<file path="src/rtl/sequence_capture.sv">
// Captures a sequence of single-switch presses into packed 2-bit codes,
// with per-press/release inactivity timeout and one-cycle status pulses.
module sequence_capture #(
  parameter int MAX_LEN      = 16,
  parameter int TIMEOUT_CLKS = 75000000
) (
  input  logic                   i_Clk,
  input  logic                   i_Rst_L,
  input  logic                   i_Switch_1,
  input  logic                   i_Switch_2,
  input  logic                   i_Switch_3,
  input  logic                   i_Switch_4,
  input  logic                   i_Start,
  input  logic [4:0]             i_Len,
  output logic [2*MAX_LEN-1:0]   o_Seq,
  output logic [4:0]             o_Count,
  output logic                   o_Busy,
  output logic                   o_Done,
  output logic                   o_Error,
  output logic                   o_Timeout
);

  localparam int TMO_W = (TIMEOUT_CLKS > 1) ? $clog2(TIMEOUT_CLKS) : 1;
  localparam logic [TMO_W-1:0] TMO_LAST = TMO_W'(TIMEOUT_CLKS - 1);
  localparam logic [5:0] MAX_LEN_W = 6'(MAX_LEN);

  typedef enum logic [2:0] {
    IDLE,
    WAIT_PRESS,
    WAIT_RELEASE,
    DONE,
    ERROR
  } state_t;

  state_t                 state_q, state_d;
  logic [3:0]             sw, sw_p1;
  logic [1:0]             code_q, code_d;
  logic [4:0]             len_q;
  logic [4:0]             count_q;
  logic [2*MAX_LEN-1:0]   seq_q;
  logic [TMO_W-1:0]       tmo_q;
  logic                   tmo_flag_q;
  logic                   press, one_hot, len_ok, tmo_expired;
  logic                   accept, commit, timeout_hit;

  function automatic logic [1:0] sw_code(input logic [3:0] s);
    logic [1:0] c;
    c = 2'd0;
    unique case (s)
      4'b0010: c = 2'd1;
      4'b0100: c = 2'd2;
      4'b1000: c = 2'd3;
      default: c = 2'd0;
    endcase
    return c;
  endfunction

  assign sw          = {i_Switch_4, i_Switch_3, i_Switch_2, i_Switch_1};
  // A press is an edge from all-released, so switches held on entry never count.
  assign press       = (sw_p1 == 4'b0000) && (sw != 4'b0000);
  assign one_hot     = (sw == 4'b0001) || (sw == 4'b0010) ||
                       (sw == 4'b0100) || (sw == 4'b1000);
  assign len_ok      = (i_Len != 5'd0) && ({1'b0, i_Len} <= MAX_LEN_W);
  assign tmo_expired = (tmo_q == TMO_LAST);

  always_comb begin
    state_d     = state_q;
    code_d      = code_q;
    accept      = 1'b0;
    commit      = 1'b0;
    timeout_hit = 1'b0;
    unique case (state_q)
      IDLE: begin
        if (i_Start) begin
          if (len_ok) begin
            accept  = 1'b1;
            state_d = WAIT_PRESS;
          end else begin
            state_d = ERROR;
          end
        end
      end
      WAIT_PRESS: begin
        if (press) begin
          if (one_hot) begin
            code_d  = sw_code(sw);
            state_d = WAIT_RELEASE;
          end else begin
            state_d = ERROR;
          end
        end else if (tmo_expired) begin
          timeout_hit = 1'b1;
          state_d     = ERROR;
        end
      end
      WAIT_RELEASE: begin
        if ((sw & ~(4'b0001 << code_q)) != 4'b0000) begin
          state_d = ERROR;
        end else if (sw == 4'b0000) begin
          commit  = 1'b1;
          state_d = ((count_q + 5'd1) == len_q) ? DONE : WAIT_PRESS;
        end else if (tmo_expired) begin
          timeout_hit = 1'b1;
          state_d     = ERROR;
        end
      end
      DONE:    state_d = IDLE;
      ERROR:   state_d = IDLE;
      default: state_d = IDLE;
    endcase
  end

  always_ff @(posedge i_Clk or negedge i_Rst_L) begin
    if (!i_Rst_L) begin
      state_q    <= IDLE;
      sw_p1      <= 4'b0000;
      code_q     <= 2'd0;
      len_q      <= 5'd0;
      count_q    <= 5'd0;
      seq_q      <= '0;
      tmo_q      <= '0;
      tmo_flag_q <= 1'b0;
    end else begin
      state_q    <= state_d;
      sw_p1      <= sw;
      code_q     <= code_d;
      tmo_flag_q <= timeout_hit;
      if (state_d != state_q) begin
        tmo_q <= '0;
      end else if (state_q == WAIT_PRESS || state_q == WAIT_RELEASE) begin
        tmo_q <= tmo_q + 1'b1;
      end else begin
        tmo_q <= '0;
      end
      if (accept) begin
        len_q   <= i_Len;
        count_q <= 5'd0;
        seq_q   <= '0;
      end else if (commit) begin
        count_q <= count_q + 5'd1;
        for (int k = 0; k < MAX_LEN; k++) begin
          if (count_q == 5'(k)) begin
            seq_q[2*k +: 2] <= code_q;
          end
        end
      end
    end
  end

  assign o_Seq     = seq_q;
  assign o_Count   = count_q;
  assign o_Busy    = (state_q == WAIT_PRESS) || (state_q == WAIT_RELEASE);
  assign o_Done    = (state_q == DONE);
  assign o_Error   = (state_q == ERROR);
  assign o_Timeout = (state_q == ERROR) && tmo_flag_q;

endmodule

</file>
<file path="config.mk">
export PLATFORM = asap7
export DESIGN_NAME = sequence_capture
export DESIGN_NICKNAME = d
export VERILOG_FILES = /design/src/rtl/sequence_capture.sv
export SDC_FILE = /design/constraint.sdc
export NUM_CORES = 1
export LEC_CHECK = 0
export BUFFER_PORTS_ARGS = -buffer_cell BUFx2_ASAP7_75t_R
export CORE_MARGIN = 0.75
export CORE_UTILIZATION = 40
export CORNER = WC
export DETAILED_ROUTE_END_ITERATION = 10
export GPL_TIMING_DRIVEN = 0
export PLACE_DENSITY_LB_ADDON = 0.05
export SYNTH_ARGS = -nofsm -noshare
export SYNTH_HDL_FRONTEND = slang
export SYNTH_SLANG_ARGS = --single-unit
</file>
<file path="constraint.sdc">
# times in ps, capacitances in fF
create_clock -name i_Clk -period 600 [get_ports i_Clk]
set_input_delay 120 -clock i_Clk [delete_from_list [all_inputs] [get_ports i_Clk]]
set_output_delay 120 -clock i_Clk [all_outputs]
set_load 1 [all_outputs]
</file>
==> flow_summary.yaml, run 1 <==
sta:
  skew_ps: 7.02
  grt_setup_unrepaired: "no"
  setup_ws_ps: 64.9
  tightest_slew_ps: 134
  setup_viol: 0
  period_minus_slack_ps: 535
  relSlewSlack_pct: 58.1
  finalSetupTns_ps: 0
  min_period_over_period_pct: 89.2
  hold_viol_final: 0
  final-max-slew-violation-count: 0
  fmax_mhz: 1870
die:
  die_w_um: 14.4
  start_util_pct: 40.6
  rows: 47
  core_sq_um: 163
  die-area_sq_um: 206
  io-pin-count: 53
  die_y_um: 14.4
cells_and_area:
  multi_input_area_sq_um: 29.5
  final_common_cell: "BUFx2"
  antenna_cells: 0
  final_layout_size_suffix_gt1_share_pct: 37.4
  layout_common_cells: "BUFx2 (99), DFFASRHQNx1 (79), TIEHIx1 (79)"
  num-fill-cells: 901
  fin_area_sq_um: 78.8
  area_growth_pct: 19.0
  fin_util_pct: 48.3
  ff_latch_area_sq_um: 29.9
  nNetsFinal: 608
critical_path:
  reg2reg_from: "tmo_q[8]$_DFF_PN0_"
  cp_top_family: "simple AND/OR/NAND/NOR gates"
  end_kind: "register"
  start_kind: "register"
  path_common_cell: "OR3x1"
  path_class: "reg -> reg"
  path_buf_inv: 0
  cp_data_arrival_time_ps: 600
  crit_chain: "OR3x1 -> OR5x1 -> OR3x1 -> OR2x2 -> XOR2x2 -> AND4x1"
  max_stage_delay_ps: 117
  r2r-end: "tmo_q[20]$_DFF_PN0_"
  r2r_setup_slack_ps: 65
  r2r_cells: 6
  crit_slowest_cell: "DFFASRHQNx1"
  cp_data_required_time_ps: 665
  path_max_fanout: 5
routing:
  viasPerCell: 6.67
  wl_per_cell_um: 1.89
  ant_nets: 0
  drtIter0Drc: 105
  num_vias: 4634
  drc: 0
  first_pass_iters: 3
  wl_um: 1310
power:
  total_leakage_power_nw: 888
  power_density_mw_per_mm2: 3430
  max-vdd-ir-drop_mv: 1.48
placement:
  dpl_cell_area_sq_um: 76.8
  dp_slack_ps: 9.53
  hpwl_um: 950
  place.gp.congestion: 0.570
  io_buffers: 52
clocking:
  cts_buffers: 9
  cts_setup_buffers: 0
  clock-sinks: 79
  root_buffer: "BUFx4"
  cts_resized: 0
  hold_buffers: 0
  cts_tree: "built"
  clk_latency_ps: 94
  h-tree-depth: 3
  cts.clk_slew.worst_paths_ps: 40
  cts_buffer_depth: 2
yosys:
  ys_seq_elements: 79
  syn_area_sq_um: 66.2
  syn_area_per_cell_sq_um: 0.146
  ys_types: 33
  synthCells: 453
  yosys_warnings: 1
  yosysSeqAreaShare_pct: 45.2
global_route:
  grt_max_degree: 39
  overflow: 0
  grt_pass1_vias: 4189
  grt_usage_pct: 7.98
  grt_pass1_wl_um: 2080
worst_hold_path:
  hold_path.class: "in -> async"
outcome:
  status: "complete, no violations"
run:
  drv_cap: 0
-- state kept, by name, summed over array words and instances (netlist names) --
name and cells:
code_q 2, len_q 5, o_Count 5, o_Seq 32, state_q 3, sw_p1 4
tmo_flag_q 1, tmo_q 27
-- metal layers --
metal  routed length [um]  track usage [%]  part of all wire [%]  vias to the layer above
M1                      -                -                     -                     1738
M2                    520             17.7                    40                     2653
M3                    680             16.6                    52                      199
M4                     70             1.68                   5.3                       44
M5                     41             2.86                   3.1                        0
M6                      0                0                     0                        0
M7                      0                0                     0                        -
-- power breakdown --
| part | switching (W) | internal, W | total [W] | leakage, nW |
|---|---|---|---|---|
| clock network | 0.0000436 | 0.0000447 | 0.0000883 | 35.4 |
| logic | 0.0000483 | 0.0000376 | 0.0000866 | 702 |
| registers | 0.00000847 | 0.0000867 | 0.0000953 | 151 |
-- Yosys cell counts (all sizes together) --
library cell,instances,area share [%]
TIEHI,1,0.066
NOR3,1,0.44
NOR2,8,1.1
XNOR2,12,2.9
OR5,4,0.70
OR4,9,1.4
AND4,23,3.6
NAND3,1,0.24
AND3,12,1.6
DFFASRHQN,79,45
OR2,7,0.92
AND2,15,2.0
OA31,1,0.33
OA211,34,6.0
OAI22,2,0.44
NAND2,48,6.3
AND5,17,5.1
AO32,2,0.35
AOI21,1,0.18
INV,51,3.4
OAI21,9,1.6
BUF,57,6.7
OR3,19,2.5
AOI211,2,0.53
AO21,20,2.6
XOR2,11,2.7
OA21,7,1.1
-- cells by family after synthesis --
family	synth area share, %
simple gates	25.9
buf+inv	10.1
compound gates	13.1
other cells	0.0661
flops	45.2
xor+xnor	5.59
-- stage by stage --
step / std cells / hold WS, ps / total power, W
global placement: 677 / 108 / 0.000183
CTS: 695 / 16.7 / 0.000273
floorplan: 531 / 91.8 / 0.000167
detailed placement: 679 / 107 / 0.000185
finish: 695 / 20.7 / 0.000270
global route: 695 / 10.1 / 0.000282
-- area by class of cell --
class | instances | share of cell area [%]
multi-input combinational | 265 | 37.5
buffer | 57 | 5.66
timing repair buffer | 54 | 5.66
clock inverter | 3 | 0.296
tie | 79 | 4.38
sequential | 79 | 38.0
inverter | 51 | 2.83
tap | 94 | 3.48
clock buffer | 13 | 2.20
-- worst max-delay path by stage --
stage | startpoint | to | slack (ps) | depth (start not counted)
CTS | tmo_q[8]$_DFF_PN0_ | tmo_q[20]$_DFF_PN0_ | 64 | 6
detailed placement | i_Switch_2 | tmo_q[22]$_DFF_PN0_ | 10 | 8
global placement | i_Switch_2 | tmo_q[22]$_DFF_PN0_ | 16 | 8
global route | state_q[2]$_DFF_PN0_ | o_Busy | 50 | 4
finish | tmo_q[8]$_DFF_PN0_ | tmo_q[20]$_DFF_PN0_ | 65 | 6
floorplan | tmo_q[8]$_DFF_PN0_ | tmo_q[20]$_DFF_PN0_ | 100 | 6
No activity file was read; power rests on OpenSTA's default activity.
==> inputs of run 2 (changes only) <==
--- a/config.mk
+++ b/config.mk
@@ -10,7 +10,7 @@
 export CORE_UTILIZATION = 40
 export CORNER = WC
 export DETAILED_ROUTE_END_ITERATION = 10
-export GPL_TIMING_DRIVEN = 0
+export GPL_TIMING_DRIVEN = 1
 export PLACE_DENSITY_LB_ADDON = 0.05
 export SYNTH_ARGS = -nofsm -noshare
 export SYNTH_HDL_FRONTEND = slang
==> run 2 against run 1 <==
Setup slack improved by 1.2 ps. Wire length decreased by 3.9%. Critical path depth is 2 lower. Highest routed layer unchanged. Final cell count fell by 6.3%. Largest cell class unchanged. Final area fell by 4.7%. Total power fell by 2.1%. Combinational power shrank 3.3%.
==> flow_summary.yaml, run 2 (synthesized netlist as in run 1, its figures left out) <==
outcome:
  status: "complete, no violations"
clocking:
  root_buffer: "BUFx4"
  cts_resized: 0
  h-tree-depth: 3
  clock-sinks: 79
  cts_buffer_depth: 2
  cts.clk_slew.worst_paths_ps: 39
  hold_buffers: 0
  cts_setup_buffers: 0
  clk_latency_ps: 94
  cts_tree: "built"
  cts_buffers: 9
cells_and_area:
  largest_reg_flops: 32
  antenna_cells: 0
  final_layout_size_suffix_gt1_share_pct: 32.5
  nNetsFinal: 564
  layout_common_cells: "DFFASRHQNx1 (79), TIEHIx1 (79), BUFx2 (60)"
  area_growth_pct: 13.4
global_route:
  overflow: 0
  grt_usage_pct: 7.63
  grt_pass1_vias: 3984
  grt_max_degree: 46
  grt_pass1_wl_um: 2020
die:
  io-pin-count: 53
  rows: 47
  die-area_sq_um: 206
  start_util_pct: 40.6
  die_w_um: 14.4
  die_y_um: 14.4
  core_sq_um: 163
critical_path:
  r2r_setup_slack_ps: 69
  cp_data_arrival_time_ps: 414
  path_buf_inv: 1
  max_stage_delay_ps: 131
  path_class: "reg -> out"
  cp_data_required_time_ps: 480
  r2r_cells: 6
  start_kind: "register"
  reg2reg_from: "tmo_q[0]$_DFF_PN0_"
  cp_top_family: "simple AND/OR/NAND/NOR gates"
  path_max_fanout: 7
  end_kind: "output port"
  crit_chain: "NAND2x1 -> NOR2x1 -> OR2x2 -> BUFx2"
  crit_slowest_cell: "DFFASRHQNx1"
  r2r-end: "tmo_q[26]$_DFF_PN0_"
sta:
  tightest_slew_ps: 209
  final-max-slew-violation-count: 0
  grt_setup_unrepaired: "no"
  relSlewSlack_pct: 34.6
  min_period_over_period_pct: 89.0
  period_minus_slack_ps: 534
  skew_ps: 7.13
  setup_viol: 0
  hold_viol_final: 0
  finalSetupTns_ps: 0
  fmax_mhz: 1870
routing:
  wl_um: 1260
  drtIter0Drc: 90
  drc: 0
  wl_per_cell_um: 1.94
  first_pass_iters: 4
  ant_nets: 0
  num_vias: 4420
  viasPerCell: 6.79
power:
  max-vdd-ir-drop_mv: 1.12
  p_total_w: 0.000264
  total_leakage_power_nw: 785
  power_density_mw_per_mm2: 3520
placement:
  place.gp.congestion: 0.528
  hpwl_um: 890
  io_buffers: 52
run:
  drv_cap: 0
worst_hold_path:
  hold_depth: 1
  hold_path.class: "in -> reg"
  min_from: "i_Switch_1"
  hold_path_end: "sw_p1[0]$_DFF_PN0_"
## run 2: cell types whose count changed in the layout (fill, tap and decap cells not counted)
cell	before	now
BUFx10	4	3
BUFx16f	2	0
BUFx2	99	60
BUFx3	6	2
BUFx4	10	9
BUFx5	0	2
BUFx6f	3	4
INVx3	2	1
INVx5	0	1
## run 2: how the worst max path moves through the flow
| stage | startpoint | slack [ps] | endpoint | cells past startpoint |
|---|---|---|---|---|
| after floorplan | tmo_q[8]$_DFF_PN0_ | 100 | tmo_q[20]$_DFF_PN0_ | 6 |
| after global placement | i_Switch_4 | 51 | o_Seq[25]$_DFFE_PN0P_ | 8 |
| after detailed placement | i_Switch_4 | 47 | o_Seq[24]$_DFFE_PN0P_ | 8 |
| after CTS | state_q[2]$_DFF_PN0_ | 59 | o_Busy | 4 |
| after global routing | state_q[2]$_DFF_PN0_ | 46 | o_Busy | 4 |
| final | state_q[2]$_DFF_PN0_ | 66 | o_Busy | 4 |
## run 2: layout make-up
| class | instances | area [sq um] |
|---|---|---|
| Clock buffer | 13 | 1.60 |
| Clock inverter | 3 | 0.262 |
| Fill cell | 870 | 88.0 |
| Inverter | 51 | 2.23 |
| Multi-Input combinational cell | 265 | 29.5 |
| Sequential cell | 79 | 29.9 |
| Tap cell | 94 | 2.74 |
| Tie cell | 79 | 3.46 |
| Timing Repair Buffer | 67 | 5.29 |
## run 2: report_power, final
| part | switching (W) | internal (W) |
|---|---|---|
| combinational | 0.0000467 | 0.0000364 |
| clock | 0.0000435 | 0.0000408 |
| sequential | 0.00000957 | 0.0000867 |
| total | 0.0000998 | 0.000164 |
## run 2: metal layers
layer / wire length, um / track usage (%)
M5: 39 / 2.84
M7: 0 / 0
M6: 0 / 0
M2: 506 / 16.7
M3: 642 / 15.8
M4: 71 / 1.91
## run 2: stage by stage
stage               hold slack [ps]  worst slack, ps  cells  util [%]  instance area, sq um
finish                         33.9             66.1    651      46.0                  75.1
global route                   24.8             45.5    651      46.0                  75.1
CTS                            29.2             58.7    651      46.0                  75.1
detailed placement              108             46.7    635      44.9                  73.2
global placement                108             51.0    635      44.9                  73.2
floorplan                      91.8             99.8    531         -                  69.6
==> inputs of run 3 (changes only) <==
--- a/config.mk
+++ b/config.mk
@@ -6,7 +6,7 @@
 export NUM_CORES = 1
 export LEC_CHECK = 0
 export BUFFER_PORTS_ARGS = -buffer_cell BUFx2_ASAP7_75t_R
-export CORE_MARGIN = 0.75
+export CORE_MARGIN = 2.5
 export CORE_UTILIZATION = 40
 export CORNER = WC
 export DETAILED_ROUTE_END_ITERATION = 10
==> run 3 against run 2 <==
Register-to-register slack lost 3 ps. Wire length grew 6.8%. Critical path depth grew 2. Clock skew shrank 1.2 ps. Combinational power shrank 4.3%. Final area shrank 0.66%. Utilization grew 0.89 points. Clock power shrank 3.6%. Via count shrank 1.5%. Flip-flop and latch count is the same. Global-route usage shrank 2.5 points. Highest routed layer unchanged.
==> flow_summary.yaml, run 3 (synthesized netlist as in run 1, its figures left out) <==
outcome:
  status: "complete, no violations"
worst_hold_path:
  hold_path_end: "sw_p1[0]$_DFF_PN0_"
  hold_path.class: "in -> reg"
  hold_depth: 1
  min_from: "i_Switch_1"
critical_path:
  r2r-end: "tmo_q[20]$_DFF_PN0_"
  cp_top_family: "simple AND/OR/NAND/NOR gates"
  path_max_fanout: 5
  reg2reg_from: "tmo_q[8]$_DFF_PN0_"
  path_class: "reg -> reg"
  max_stage_delay_ps: 117
  cp_data_required_time_ps: 663
  end_kind: "register"
  crit_slowest_cell: "DFFASRHQNx1"
  path_buf_inv: 0
  cp_data_arrival_time_ps: 598
  r2r_setup_slack_ps: 65
  crit_chain: "OR3x1 -> OR5x1 -> OR3x1 -> OR2x2 -> XOR2x2 -> AND4x1"
  path_common_cell: "OR3x1"
  start_kind: "register"
  r2r_cells: 6
die:
  die_y_um: 17.9
  core_sq_um: 159
  start_util_pct: 41.7
  die-area_sq_um: 319
  die_w_um: 17.9
  rows: 46
  io-pin-count: 53
cells_and_area:
  area_growth_pct: 12.6
  nNetsFinal: 562
  finalNonFillerCells: 646
  antenna_cells: 0
  final_layout_size_suffix_gt1_share_pct: 32.1
  largest_reg_flops: 32
  layout_common_cells: "DFFASRHQNx1 (79), TIEHIx1 (79), BUFx2 (60)"
placement:
  place.gp.congestion: 0.514
  io_buffers: 52
  place_inst: 631
  hpwl_um: 992
clocking:
  clock-sinks: 79
  cts_resized: 0
  cts_buffer_depth: 2
  h-tree-depth: 3
  root_buffer: "BUFx4"
  clk_latency_ps: 93
  cts_tree: "built"
  cts_setup_buffers: 0
  hold_buffers: 0
  cts_buffers: 9
  cts.clk_slew.worst_paths_ps: 36
global_route:
  grt_max_degree: 51
  grt_usage_pct: 5.09
  overflow: 0
  grt_pass1_vias: 3927
  grt_pass1_wl_um: 2080
sta:
  fmax_mhz: 1870
  final-max-slew-violation-count: 0
  relSlewSlack_pct: 25.1
  grt_setup_unrepaired: "no"
  finalSetupTns_ps: 0
  tightest_slew_ps: 240
  period_minus_slack_ps: 535
  setup_viol: 0
  hold_viol_final: 0
  min_period_over_period_pct: 89.1
  skew_ps: 5.97
routing:
  first_pass_iters: 3
  viasPerCell: 6.74
  wl_um: 1350
  ant_nets: 0
  drtIter0Drc: 141
  drc: 0
  wl_per_cell_um: 2.08
  num_vias: 4353
run:
  drv_cap: 0
power:
  max-vdd-ir-drop_mv: 1.13
  total_leakage_power_nw: 772
  power_density_mw_per_mm2: 3460
==> run 3: metrics by stage <==
| step | hold slack, ps | utilization [%] | total power [W] | worst slack, ps | cell area (sq um) |
|---|---|---|---|---|---|
| after floorplan | 91.8 | - | 0.000167 | 99.8 | 69.6 |
| after global placement | 108 | 45.8 | 0.000180 | 47.6 | 72.8 |
| after detailed placement | 106 | 45.8 | 0.000180 | 38.9 | 72.8 |
| after CTS | 30.1 | 46.9 | 0.000261 | 63.5 | 74.6 |
| after global routing | 27.0 | 46.9 | 0.000269 | 47.8 | 74.6 |
| final | 35.3 | 46.9 | 0.000258 | 65.3 | 74.6 |
==> run 3: cell type report <==
cell class | count | area (sq um)
Fill cell | 861 | 84.4
Sequential cell | 79 | 29.9
Multi-Input combinational cell | 265 | 29.5
Timing Repair Buffer | 65 | 4.93
Tie cell | 79 | 3.46
Tap cell | 92 | 2.68
Inverter | 51 | 2.23
Clock buffer | 13 | 1.65
Clock inverter | 2 | 0.146
==> run 3: per-layer routing <==
layer	up-vias	track usage (%)	wire length, um	share of wire, %
M4	51	1.43	76	5.6
M7	-	0	0	0
M2	2491	11.1	547	41
M6	0	0	0	0
M5	0	1.78	46	3.4
M3	165	10.4	675	50
M1	1646	-	-	-
==> run 3: worst max path at each step <==
stage	from	endpoint	slack (ps)	cells after the start
final	tmo_q[8]$_DFF_PN0_	tmo_q[20]$_DFF_PN0_	65	6
after global routing	state_q[2]$_DFF_PN0_	o_Busy	48	4
after CTS	state_q[2]$_DFF_PN0_	o_Busy	63	4
after detailed placement	i_Switch_4	tmo_q[2]$_DFF_PN0_	39	7
after global placement	i_Switch_4	tmo_q[2]$_DFF_PN0_	48	7
after floorplan	tmo_q[8]$_DFF_PN0_	tmo_q[20]$_DFF_PN0_	100	6
==> run 3: power by group <==
group	internal, W	switching [W]
sequential	0.0000868	0.00000967
combinational	0.0000340	0.0000455
clock	0.0000407	0.0000407
total	0.000162	0.0000958
==> run 3: worst register-to-register path, stage by stage (launching register included) <==
cell,delay (ps)
DFFASRHQNx1,117
OR3x1,74
OR5x1,100
OR3x1,67
OR2x2,51
XOR2x2,52
AND4x1,45
